File: src/rtl/ticket_pkg.sv
// ----------------------------------------------------------------------------
// ticket_pkg
// Shared types and constants for the multi-ticket vending controller.
//   vend_state_t   : controller state encoding
//   DEFAULT_PRICES : packed default price table (type 0 in the LSBs)
//   paid_width()   : width needed for due/paid/change values
// ----------------------------------------------------------------------------
package ticket_pkg;

   typedef enum logic [2:0] {
      IDLE     = 3'd0,
      PAY      = 3'd1,
      DISPENSE = 3'd2,
      CHANGE   = 3'd3,
      REFUND   = 3'd4
   } vend_state_t;

   // Prices for types 3..0: 30, 20, 10, 5
   localparam logic [31:0] DEFAULT_PRICES = {8'd30, 8'd20, 8'd10, 8'd5};

   // One extra bit beyond price*count leaves headroom for overpayment
   function automatic int paid_width(input int money_w, input int cnt_w);
      return money_w + cnt_w + 1;
   endfunction

endpackage

File: src/rtl/ticket_timeout_timer.sv
// ----------------------------------------------------------------------------
// ticket_timeout_timer
// Reloadable inactivity down-counter. A restart loads TIMEOUT-1; while run is
// high the count walks down to zero, and expire is high during the cycle in
// which the count sits at zero, so the owner acts on the edge exactly TIMEOUT
// cycles after the last restart.
// Ports:
//   clk     in  : clock, rising edge
//   rst     in  : synchronous active-low reset
//   restart in  : reload the counter (entry to the waiting state or activity)
//   run     in  : counting enable (owner is in its waiting state)
//   expire  out : timeout reached this cycle
// ----------------------------------------------------------------------------
module ticket_timeout_timer #(
   parameter int TIMEOUT = 255
) (
   input  logic clk,
   input  logic rst,
   input  logic restart,
   input  logic run,
   output logic expire
);

   localparam int CW = (TIMEOUT > 1) ? $clog2(TIMEOUT) : 1;
   localparam logic [CW-1:0] RELOAD = CW'(TIMEOUT - 1);

   logic [CW-1:0] count;

   // Reload on restart, otherwise count down and park at zero
   always_ff @(posedge clk) begin
      if (!rst) begin
         count <= '0;
      end else if (restart) begin
         count <= RELOAD;
      end else if (run && (count != '0)) begin
         count <= count - CW'(1);
      end
   end

   assign expire = run && (count == '0);

endmodule

File: src/rtl/ticket_vend_ctrl.sv
// ----------------------------------------------------------------------------
// ticket_vend_ctrl
// Multi-ticket vending controller. Latches a ticket type and count, collects
// coins through a ready/valid handshake, then either dispenses one pulse per
// ticket followed by a change strobe, or refunds everything on cancel or on
// inactivity timeout.
// Ports:
//   clk, rst                 : clock and synchronous active-low reset
//   sel_valid/type/count     : ticket selection from the keypad
//   sel_err                  : one-cycle pulse after a rejected selection
//   coin_valid/value/ready   : coin handshake (ready is combinational)
//   sure, nsure              : confirm / cancel
//   ticket_pulse             : one cycle high per ticket dispensed
//   change_valid/amount      : change or refund transfer strobe
//   refund                   : transfer is a refund, not change
//   paid, due                : running coin total and latched price*count
//   busy                     : controller is not idle
// ----------------------------------------------------------------------------
module ticket_vend_ctrl
   import ticket_pkg::*;
#(
   parameter int NUM_TYPES = 4,
   parameter int TYPE_W    = 2,
   parameter int CNT_W     = 3,
   parameter int MONEY_W   = 8,
   parameter logic [NUM_TYPES*MONEY_W-1:0] PRICES = DEFAULT_PRICES,
   parameter int TIMEOUT   = 255,
   parameter int PAID_W    = paid_width(MONEY_W, CNT_W)
) (
   input  logic               clk,
   input  logic               rst,
   input  logic               sel_valid,
   input  logic [TYPE_W-1:0]  sel_type,
   input  logic [CNT_W-1:0]   sel_count,
   output logic               sel_err,
   input  logic               coin_valid,
   input  logic [MONEY_W-1:0] coin_value,
   output logic               coin_ready,
   input  logic               sure,
   input  logic               nsure,
   output logic               ticket_pulse,
   output logic               change_valid,
   output logic [PAID_W-1:0]  change_amount,
   output logic               refund,
   output logic [PAID_W-1:0]  paid,
   output logic [PAID_W-1:0]  due,
   output logic               busy
);

   vend_state_t state, next_state;

   logic [CNT_W-1:0]  left;
   logic [PAID_W:0]   coin_sum;
   logic              coin_take;
   logic              sel_ok;
   logic              sel_bad;
   logic              timer_restart;
   logic              timer_expire;

   // Price lookup that stays safe for type codes beyond the table
   function automatic logic [MONEY_W-1:0] price_of(input logic [TYPE_W-1:0] t);
      logic [MONEY_W-1:0] p;
      p = '0;
      for (int i = 0; i < NUM_TYPES; i++) begin
         if (int'(t) == i) begin
            p = PRICES[i*MONEY_W +: MONEY_W];
         end
      end
      return p;
   endfunction

   // One extra bit catches a coin that would wrap the paid total
   assign coin_sum   = {1'b0, paid} + {{(PAID_W + 1 - MONEY_W){1'b0}}, coin_value};
   assign coin_ready = (state == PAY) && !coin_sum[PAID_W];

   ticket_timeout_timer #(
      .TIMEOUT (TIMEOUT)
   ) u_timer (
      .clk     (clk),
      .rst     (rst),
      .restart (timer_restart),
      .run     (state == PAY),
      .expire  (timer_expire)
   );

   // State register
   always_ff @(posedge clk) begin
      if (!rst) begin
         state <= IDLE;
      end else begin
         state <= next_state;
      end
   end

   // Next-state logic; cancel and timeout both outrank a confirm
   always_comb begin
      next_state    = state;
      coin_take     = 1'b0;
      sel_ok        = 1'b0;
      sel_bad       = 1'b0;
      timer_restart = 1'b0;
      case (state)
         IDLE: begin
            if (sel_valid) begin
               if ((sel_count != '0) && (int'(sel_type) < NUM_TYPES)) begin
                  sel_ok     = 1'b1;
                  next_state = PAY;
               end else begin
                  sel_bad = 1'b1;
               end
            end
         end
         PAY: begin
            coin_take = coin_valid && coin_ready;
            if (nsure || timer_expire) begin
               next_state = REFUND;
            end else if (sure && (paid >= due)) begin
               next_state = DISPENSE;
            end
         end
         DISPENSE: begin
            if (left <= CNT_W'(1)) begin
               next_state = CHANGE;
            end
         end
         CHANGE:  next_state = IDLE;
         REFUND:  next_state = IDLE;
         default: next_state = IDLE;
      endcase
      timer_restart = sel_ok || coin_take;
   end

   // Transaction datapath: selection latch, coin total, tickets remaining
   always_ff @(posedge clk) begin
      if (!rst) begin
         paid    <= '0;
         due     <= '0;
         left    <= '0;
         sel_err <= 1'b0;
      end else begin
         sel_err <= sel_bad;
         case (state)
            IDLE: begin
               if (sel_ok) begin
                  due  <= PAID_W'(price_of(sel_type)) * PAID_W'(sel_count);
                  paid <= '0;
                  left <= sel_count;
               end
            end
            PAY: begin
               if (coin_take) begin
                  paid <= coin_sum[PAID_W-1:0];
               end
            end
            DISPENSE: begin
               left <= left - CNT_W'(1);
            end
            CHANGE, REFUND: begin
               paid <= '0;
               due  <= '0;
               left <= '0;
            end
            default: begin
            end
         endcase
      end
   end

   // Outputs decode directly from the registered state, so reset clears them
   assign busy          = (state != IDLE);
   assign ticket_pulse  = (state == DISPENSE);
   assign change_valid  = (state == CHANGE) || (state == REFUND);
   assign refund        = (state == REFUND);
   assign change_amount = (state == CHANGE) ? (paid - due) :
                          (state == REFUND) ? paid : '0;

endmodule

File: config.mk
export PLATFORM = ihp-sg13g2
export DESIGN_NAME = ticket_vend_ctrl
export DESIGN_NICKNAME = d
export VERILOG_FILES = /design/src/rtl/ticket_pkg.sv /design/src/rtl/ticket_timeout_timer.sv /design/src/rtl/ticket_vend_ctrl.sv
export SDC_FILE = /design/constraint.sdc
export NUM_CORES = 1
export LEC_CHECK = 0
export BUFFER_PORTS_ARGS = -buffer_cell sg13g2_buf_2
export CAP_MARGIN = 15
export CORE_MARGIN = 35
export CORE_UTILIZATION = 53
export DETAILED_ROUTE_END_ITERATION = 6
export PLACE_DENSITY_LB_ADDON = 0.2
export SLEW_MARGIN = 40
export SYNTH_ARGS = -nofsm -noshare
export SYNTH_HDL_FRONTEND = slang
export SYNTH_SLANG_ARGS = --single-unit
export TNS_END_PERCENT = 30
File: constraint.sdc
create_clock -name clk -period 1.6 [get_ports clk]
set_input_delay 0.4 -clock clk [delete_from_list [all_inputs] [get_ports clk]]
set_output_delay 0.4 -clock clk [all_outputs]
set_load 0.02 [all_outputs]
==> run metrics, run 1 <==
Critical R2R Launch paid[0]$_SDFFE_PN0P_; fin. max-slew vios 0; Lkg Pwr 251.0 nW; Num CTS Buffers 9; area growth from synthesis to layout 22.69%; max-fanout violation count 0; H-tree levels 3; minimum clock period 1.976 ns; Synth Area per Inst 12.87 um^2; placed wire-length estimate 12.27 mm; Switching Share 0.2617; crit path from paid[0]$_SDFFE_PN0P_; Internal 1.753 mW; Initial Utilization 0.5551; Rows 27; sw power 0.6215 mW; placed cell area 6947 um^2; die area 31230 um^2; Worst R2R Path Depth 14; FMAX 506.1 MHz; TritonCTS clock tree done; ys flop type dfrbpq_1; Setup Viol. Count Final 31; hold bufs inserted after CTS 0; Setup CP Type reg2out; unique cell type count in the Yosys netlist 40; failing checks negative setup slack; Flop pwr share 0.549; via count 3791; Initial DRT Pass Iterations 5; Critical Path End change_amount[9]; outcome finished, violations left; layout cell share with drive strength beyond 1 0.1851; Hold Violations, Final 0; critical path peak fanout 6; Total Power 2.375 mW; CP Data Arrival Time 1.58 ns; period utilization 1.235; overflow left after global routing 0; die width 176.7 um; synthesized instance count 469; register bit total from synthesis 35; Clk pin slew, worst setup/hold paths 0.04 ns; r2r setup slk -0.24 ns; Gate power share 0.268; CP required 1.20 ns; max_cap viols 0; CP endpoint kind primary output; Clock Sinks 35; vias in the first global route 3631; Layout Nets 659; worst r2r dst paid[7]$_SDFFE_PN0P_; Hold Path Class reg2reg; # IOs 61; PortBufs 56; crit start category flop; Iteration-0 DRC Markers 326; commonest non-fill, non-tap cell in the layout buf_1; ANT cells 0; Place WS -0.2166 ns; total core area 10880 um^2; first-pass GRT wire length 23.22 mm; final instance area 7406 um^2; Non-Filler Instances 643; pwr/cell area 320.7 nW/um^2; Clk Tree Root Cell buf_4; Tap Count 0; largest net degree at the start of global routing 9; residual DRC count 0; detailed-route wire length 14.94 mm; unrepaired setup endpoints after global routing true; maximum VDD drop 4.345 mV; cell area after synthesis 6037 um^2; Synth Warn # 1; GR Util All Layers 0.06381; Clock Latency Late Sink 0.22 ns; die span in y 176.7 um; initial antenna violation count 0; vias per inst 5.896; post-route setup slack -0.3758 ns; slew at the pin closest to its max-slew limit 0.3106 ns; most frequent cells in the layout buf_1, buf_2, o21ai_1; gpl congestion 0.4914; sequential-to-total area share from yosys stat 0.2841; ANT nets after route 0; Routed WL per cell 23.23 um; Rel. slew slack 0.8761; Bufs on Longest Clock Path 2; Clock power frac 0.183; Worst Skew 0.004523 ns; # placed instances 614
-- timing repair --
action | in CTS | in global routing
pin swaps | 14 | 17
gates resized for setup | 24 | 15
setup buffers | 10 | 5
setup endpoints to repair | 31 | 34
-- power groups by stage --
stage	clock network [mW]	logic (mW)	registers, mW
5_1_grt	0.482	0.699	1.31
2_1_floorplan	0	0.419	1.32
3_5_place_dp	0	0.583	1.31
4_1_cts	0.444	0.602	1.30
6_report	0.434	0.637	1.30
3_3_place_gp	0	0.565	1.31
-- stage by stage --
stage,TNS (ns),hold slack [ns],util
global route,-11.81,0.3178,0.6810
CTS,-4.695,0.3288,0.6695
floorplan,-1.805,0.2932,-
global placement,-2.886,0.3231,0.6388
detailed placement,-3.855,0.3242,0.6388
finish,-6.673,0.3377,0.6810
-- worst max-delay path, cell delays in order (launching register included) --
cell	delay, ns
dfrbpq_2	0.19
nand2b_2	0.09
a21oi_2	0.06
o21ai_1	0.09
buf_2	0.12
a221oi_1	0.08
or3_1	0.20
o21ai_1	0.18
a21o_1	0.15
mux2_2	0.11
buf_8	0.08
-- cell type report --
| type | instances | area [um^2] |
|---|---|---|
| clock buffers | 9 | 130.6 |
| multi-input cells | 345 | 3540 |
| repair buffers | 174 | 1504 |
| inverters | 36 | 199.6 |
| tie cells | 39 | 283.0 |
| fillers | 593 | 3469 |
| clock inverters | 5 | 27.22 |
| flip-flops and latches | 35 | 1722 |
-- worst min-delay path by stage --
stage / slack, ns / cells after the start / from / endpoint
4_1_cts: 0.33 / 2 / sel_valid / sel_err$_SDFF_PN0_
3_5_place_dp: 0.32 / 2 / left[2]$_SDFFE_PN0P_ / left[2]$_SDFFE_PN0P_
5_1_grt: 0.32 / 2 / sel_valid / sel_err$_SDFF_PN0_
6_report: 0.34 / 2 / left[1]$_SDFFE_PN0P_ / left[1]$_SDFFE_PN0P_
2_1_floorplan: 0.29 / 2 / left[1]$_SDFFE_PN0P_ / left[1]$_SDFFE_PN0P_
3_3_place_gp: 0.32 / 2 / left[1]$_SDFFE_PN0P_ / left[1]$_SDFFE_PN0P_
-- sequential cells by signal (all words and copies together) (netlist names) --
register,flops
paid,12
due,8
u_timer.count,8
left,3
state,3
sel_err,1
-- Yosys cell counts (2+ instances only) --
master	count	area, um^2
and3_1	6	76.20
o21ai_1	47	426.4
buf_1	31	225.0
nor3_1	21	190.5
a21oi_2	2	29.03
xor2_1	7	101.6
nand2b_1	15	136.1
buf_2	4	36.29
mux2_1	3	54.43
and2_1	11	99.79
or2_1	5	45.36
nand4_1	15	163.3
a221oi_1	13	188.7
nor4_1	6	65.32
nor3_2	2	32.66
nor2b_1	9	81.65
inv_1	35	190.5
or3_1	9	114.3
buf_16	2	90.72
dfrbpq_1	35	1715
buf_8	11	259.5
or4_1	5	72.58
buf_4	3	43.55
a22oi_1	17	184.4
nand2_1	28	203.2
nor2_1	37	268.5
a21oi_1	37	335.7
nand3_1	22	199.6
a21o_1	8	101.6
xnor2_1	13	188.7
-- cells by family after synthesis --
logic type	Yosys count	share of synthesized area
xor gates and xnor gates	20	0.04810
muxes	3	0.009018
and+or+nand+nor	197	0.3030
DFF	35	0.2841
other	2	0.002405
AOI/OAI and AO/OA	125	0.2121
buffers and inverters	87	0.1413
-- metal layers --
layer   vias to the layer above  GRT usage  wire length (um)
Metal5                        -          0                11
Metal4                        2          0               648
Metal3                      139    0.09881              6320
Metal2                     1690     0.1632              7958
Metal1                     1960          -                 -
Power figures use the tool's default switching activity.
==> inputs of run 2 (changes only) <==
--- a/config.mk
+++ b/config.mk
@@ -5,10 +5,11 @@
 export SDC_FILE = /design/constraint.sdc
 export NUM_CORES = 1
 export LEC_CHECK = 0
+export ABC_AREA = 1
 export BUFFER_PORTS_ARGS = -buffer_cell sg13g2_buf_2
 export CAP_MARGIN = 15
 export CORE_MARGIN = 35
-export CORE_UTILIZATION = 53
+export CORE_UTILIZATION = 51
 export DETAILED_ROUTE_END_ITERATION = 6
 export PLACE_DENSITY_LB_ADDON = 0.2
 export SLEW_MARGIN = 40
==> run 2 against run 1 <==
Compared with the run above: synthesized cell count down 11%; critical path depth up 6; power up 99%; first-iteration DRC count up 5.5%; via count down 7.2%; largest cell class unchanged; fmax down 10%; setup slack worse by 0.23 ns; core utilization up 7.6 points; hold slack worse by 0.027 ns; sequential cell count unchanged; count of clock-buffer cells in the layout unchanged; the run still ends with negative setup slack unresolved.
==> run metrics, run 2 <==
Bufs on Longest Clock Path 2; Hold Violations, Final 0; total core area 9253 um^2; Setup CP Type reg2out; Num CTS Buffers 9; GR Util All Layers 0.06512; top cells by area, synth dfrbpq_1, nand2_1, nor2_1, a21oi_1, inv_1; residual DRC count 0; layout cell share with drive strength beyond 1 0.2065; Clock Latency Late Sink 0.23 ns; CP required 1.20 ns; Hold Path Depth 2; detailed-route wire length 14.06 mm; register bit total from synthesis 35; r2r setup slk -0.50 ns; worst r2r dst paid[6]$_SDFFE_PN0P_; Routed WL per cell 21.66 um; unrepaired setup endpoints after global routing true; Rel. slew slack 0.8879; ys flop type dfrbpq_1; max_cap viols 0; slew at the pin closest to its max-slew limit 0.2810 ns; synthesized instance count 419; die span in y 168.3 um; Synth Area per Inst 11.76 um^2; crit path from paid[1]$_SDFFE_PN0P_; minimum clock period 2.204 ns; CP Data Arrival Time 1.80 ns; Setup Viol. Count Final 32; ANT cells 0; TritonCTS clock tree done; max-fanout violation count 0; die area 28320 um^2; max reg flops 12; most common cell in the synthesized netlist nand2_1; share of the synthesized area in the top cell type 0.3481; Worst Skew 0.01055 ns; Critical R2R Launch paid[1]$_SDFFE_PN0P_; largest net degree at the start of global routing 9; Largest regs paid: 12 flops, due: 8 flops, u_timer.count: 8 flops; Layout Nets 665; area growth from synthesis to layout 42.17%; Synth Warn # 1; setup TNS -11.36 ns; initial antenna violation count 0; placed wire-length estimate 10.09 mm; period utilization 1.377; Rows 25; H-tree levels 3; Worst R2R Path Depth 24; hold path startpoint u_timer.count[7]$_SDFFE_PN0P_; hold path endpoint u_timer.count[7]$_SDFFE_PN0P_; first-pass GRT wire length 21.41 mm; maximum VDD drop 8.514 mV; pwr/cell area 674.0 nW/um^2; ANT nets after route 0; # IOs 61; Clk Tree Root Cell buf_4; Initial Utilization 0.5324; Lkg Pwr 181.1 nW; CP endpoint kind primary output; Place WS -0.3742 ns; PortBufs 56; overflow left after global routing 0; gpl congestion 0.4912; via count 3519; die width 168.3 um; critical path peak fanout 4; Reg with most FFs paid; commonest non-fill, non-tap cell in the layout buf_1; Hold Path Class reg2reg; Clk pin slew, worst setup/hold paths 0.05 ns; Clock Sinks 35; most frequent cells in the layout buf_1, buf_2, inv_1; post-route setup slack -0.6037 ns; cell area after synthesis 4926 um^2; sequential-to-total area share from yosys stat 0.3481; unique cell type count in the Yosys netlist 28; list of most frequent post-synthesis cells nand2_1, inv_1, nor2_1, a21oi_1, o21ai_1; crit start category flop; failing checks negative setup slack; vias in the first global route 3370; vias per inst 5.422; Iteration-0 DRC Markers 344; Tap Count 0; outcome finished, violations left; Initial DRT Pass Iterations 5; FMAX 453.8 MHz; fin. max-slew vios 0; post-synth top area cell dfrbpq_1
run 2: changes by cell type in the layout (fill, tap and decap cells not counted), sizes merged, moves of 7 or more:
cell / delta
a22oi: -12
o21ai: -11
a221oi: -13
nand4: -11
inv: +25
nor2: +27
nor3: -14
nand2: +46
and2: -7
buf: +13
nand3: +7
or3: -9
run 2: through the flow:
stage / power [mW] / cell area, um^2 / hold WS, ns / utilization / instances
after floorplan: 3.088 / 5195 / 0.2832 / - / 456
after global placement: 3.781 / 6220 / 0.2973 / 0.6722 / 583
after detailed placement: 3.856 / 6220 / 0.3013 / 0.6722 / 583
after CTS: 4.580 / 6938 / 0.3127 / 0.7498 / 656
after global routing: 5.054 / 7004 / 0.3238 / 0.7569 / 649
final: 4.721 / 7004 / 0.3110 / 0.7569 / 649
run 2: layout make-up:
type / count / area (um^2)
repair buffers: 187 / 1579
flip-flops and latches: 35 / 1722
clock buffers: 9 / 130.6
multi-input cells: 313 / 2914
clock inverters: 5 / 27.22
inverters: 61 / 348.4
fillers: 452 / 2250
tie cells: 39 / 283.0
run 2: repair_timing:
action / 4_1_cts / 5_1_grt
setup buffers: 63 / 19
setup endpoints to repair: 33 / 36
hold buffers: 0 / 0
pin swaps: 15 / 15
gates resized for setup: 32 / 24
run 2: worst max-delay path, cell delays in order, from the launching register on:
cell      delay (ns)
dfrbpq_2        0.22
buf_8           0.09
nor2_2          0.04
o21ai_1         0.17
nand2_2         0.08
nand3_1         0.06
nand3_1         0.13
nand2_2         0.07
nand3_1         0.08
buf_1           0.09
nand2_2         0.03
nand3_1         0.11
nor2b_2         0.09
nand3_1         0.13
inv_1           0.07
nor2_2          0.04
buf_8           0.08
run 2: worst max-delay path by stage:
stage                                       end  slack, ns  depth (start not counted)
after floorplan           paid[10]$_SDFFE_PN0P_      -0.29                         16
after global placement               coin_ready      -0.34                         15
after detailed placement   paid[4]$_SDFFE_PN0P_      -0.37                         18
after CTS                            coin_ready      -0.40                         15
after global routing                 coin_ready      -0.76                         16
final                                coin_ready      -0.60                         16
run 2: kinds of logic (layout without fill, tap and decap cells):
family,count (synthesis),count (layout),synth area share
other,2,39,0.002947
AO/OA/AOI/OAI,87,87,0.1661
flip-flops,35,35,0.3481
buffers and inverters,69,262,0.08251
AND/OR/NAND/NOR,213,213,0.3621
XOR/XNOR,13,13,0.03831
run 2: metal layers:
layer	GRT usage	share of wire	vias up	routed length (um)
Metal4	0.005100	0.073	5	1024
Metal5	0	0.00092	-	13
Metal2	0.1771	0.54	1539	7629
Metal3	0.08838	0.38	180	5387
Metal1	-	-	1795	-
run 2: power breakdown:
part           total [mW]  internal, mW  switching [mW]
sequential           1.67          1.55           0.124
combinational        2.61          1.09            1.52
clock               0.442         0.216           0.226
==> inputs of run 3 (changes only) <==
--- a/config.mk
+++ b/config.mk
@@ -12,6 +12,7 @@
 export CORE_UTILIZATION = 51
 export DETAILED_ROUTE_END_ITERATION = 6
 export PLACE_DENSITY_LB_ADDON = 0.2
+export SKIP_CTS_REPAIR_TIMING = 1
 export SLEW_MARGIN = 40
 export SYNTH_ARGS = -nofsm -noshare
 export SYNTH_HDL_FRONTEND = slang
==> run 3 against run 2 <==
Compared with the run above: non-clock buffer count decreased by 28; the run still ends with negative setup slack unresolved; fmax rose by 2.4%; critical path type unchanged; hold slack got worse by 0.0015 ns; die area unchanged.
==> run metrics, run 3 (synthesis results as in run 2) <==
gpl congestion 0.4912; Critical R2R Launch paid[2]$_SDFFE_PN0P_; outcome finished, violations left; Tap Count 0; Flop pwr share 0.360; max reg flops 12; PortBufs 56; pwr/cell area 682.4 nW/um^2; crit start category flop; slew at the pin closest to its max-slew limit 0.3092 ns; Non-Filler Instances 621; initial antenna violation count 0; Switching Share 0.3889; Critical Path, Cell by Cell buf_4 -> inv_4 -> nand2_2 -> a21oi_2 -> nor2_2 -> a21oi_2 -> nand2_2 -> nand3_1 -> nand3_1 -> nand3_1 -> nand2_2 -> nand2_2 -> nand3_1 -> xnor2_1 -> o21ai_1 -> buf_2; # placed instances 583; CP Data Arrival Time 1.75 ns; CP endpoint kind primary output; overflow left after global routing 0; layout cell share with drive strength beyond 1 0.2110; die area 28320 um^2; max-fanout violation count 0; commonest non-fill, non-tap cell in the layout buf_1; Worst path top cell family by delay simple AND/OR/NAND/NOR gates; vias per inst 5.304; CP required 1.20 ns; # IOs 61; Initial DRT Pass Iterations 4; ANT nets after route 0; Routed WL per cell 20.77 um; Rel. slew slack 0.8767; GR Util All Layers 0.05642; Largest regs paid: 12 flops, due: 8 flops, u_timer.count: 8 flops; minimum clock period 2.151 ns; sw power 1.796 mW; Gate power share 0.546; residual DRC count 0; period utilization 1.345; CP max stage cell dfrbpq_2; hold path startpoint u_timer.count[7]$_SDFFE_PN0P_; Final Core Density 0.7314; Rows 25; max_cap viols 0; die span in y 168.3 um; critical path peak fanout 5; Reg with most FFs paid; maximum VDD drop 7.315 mV; Num CTS Buffers 9; Initial Utilization 0.5324; Hold Path Depth 2; post-route setup slack -0.5515 ns; Bufs on Longest Clock Path 2; vias in the first global route 3054; Clk Tree Root Cell buf_4; total core area 9253 um^2; area growth from synthesis to layout 37.38%; first-pass GRT wire length 18.71 mm; Setup CP Type reg2out; Setup Viol. Count Final 30; Max stage delay on crit path 0.20 ns; Worst Skew 0.006232 ns; Clock power frac 0.094; worst r2r dst paid[10]$_SDFFE_PN0P_; Hold Violations, Final 0; fin. max-slew vios 0; H-tree levels 3; largest net degree at the start of global routing 9; Clk pin slew, worst setup/hold paths 0.04 ns; ANT cells 0; WP buf/inv 3; Hold Path Class reg2reg; die width 168.3 um; placed wire-length estimate 10.09 mm; TritonCTS clock tree done; r2r setup slk -0.36 ns; FMAX 464.8 MHz; hold path endpoint u_timer.count[7]$_SDFFE_PN0P_; detailed-route wire length 12.90 mm; Internal 2.822 mW; Iteration-0 DRC Markers 247; Lkg Pwr 186.4 nW; Layout Nets 637; via count 3294; unrepaired setup endpoints after global routing true; Clock Sinks 35; failing checks negative setup slack; most frequent cells in the layout buf_1, buf_2, inv_1; Worst R2R Path Depth 20; Clock Latency Late Sink 0.22 ns
## run 3: layout make-up
cell class / instances / area [um^2]
clock buffer: 9 / 130.6
clock inverter: 5 / 27.22
fill: 496 / 2486
inverter: 61 / 342.9
multi-input combinational: 313 / 2910
sequential: 35 / 1716
tie: 39 / 283.0
timing repair buffer: 159 / 1357
## run 3: power by group through the flow
stage | logic (mW) | clock network [mW] | registers [mW]
finish | 2.52 | 0.435 | 1.66
detailed placement | 2.18 | 0 | 1.67
floorplan | 1.36 | 0 | 1.73
global route | 2.78 | 0.487 | 1.69
global placement | 2.11 | 0 | 1.67
CTS | 2.20 | 0.448 | 1.66
## run 3: worst register-to-register path: cells and delay by family, from the launching register on
kind	cells	stage delay, ns
simple gates	10	0.75
flops	1	0.20
compound gates	2	0.15
xor+xnor	1	0.15
buf+inv	7	0.57
## run 3: worst max path at each step
stage / startpoint / to / slack, ns / cells after the start
after floorplan: coin_value[0] / paid[10]$_SDFFE_PN0P_ / -0.29 / 16
after global placement: coin_value[0] / coin_ready / -0.34 / 15
after detailed placement: coin_value[0] / paid[4]$_SDFFE_PN0P_ / -0.37 / 18
after CTS: paid[1]$_SDFFE_PN0P_ / change_amount[9] / -0.56 / 15
after global routing: paid[1]$_SDFFE_PN0P_ / change_amount[9] / -0.70 / 16
final: paid[1]$_SDFFE_PN0P_ / change_amount[9] / -0.55 / 16
## run 3: metrics by stage
stage	TNS (ns)	area, um^2	hold slack, ns	power [mW]	setup slack (ns)
global route	-13.21	6768	0.3240	4.955	-0.7009
CTS	-8.240	6378	0.3127	4.303	-0.5609
finish	-7.320	6768	0.3095	4.619	-0.5515
detailed placement	-8.247	6220	0.3013	3.856	-0.3742
floorplan	-6.194	5195	0.2832	3.088	-0.2937
global placement	-6.741	6220	0.2973	3.781	-0.3373
## run 3: layer usage
layer,up-vias,global-route usage,wire length [um]
Metal4,0,0,562
Metal5,-,0,0
Metal3,99,0.08581,5213
Metal1,1744,-,-
Metal2,1451,0.1462,7120
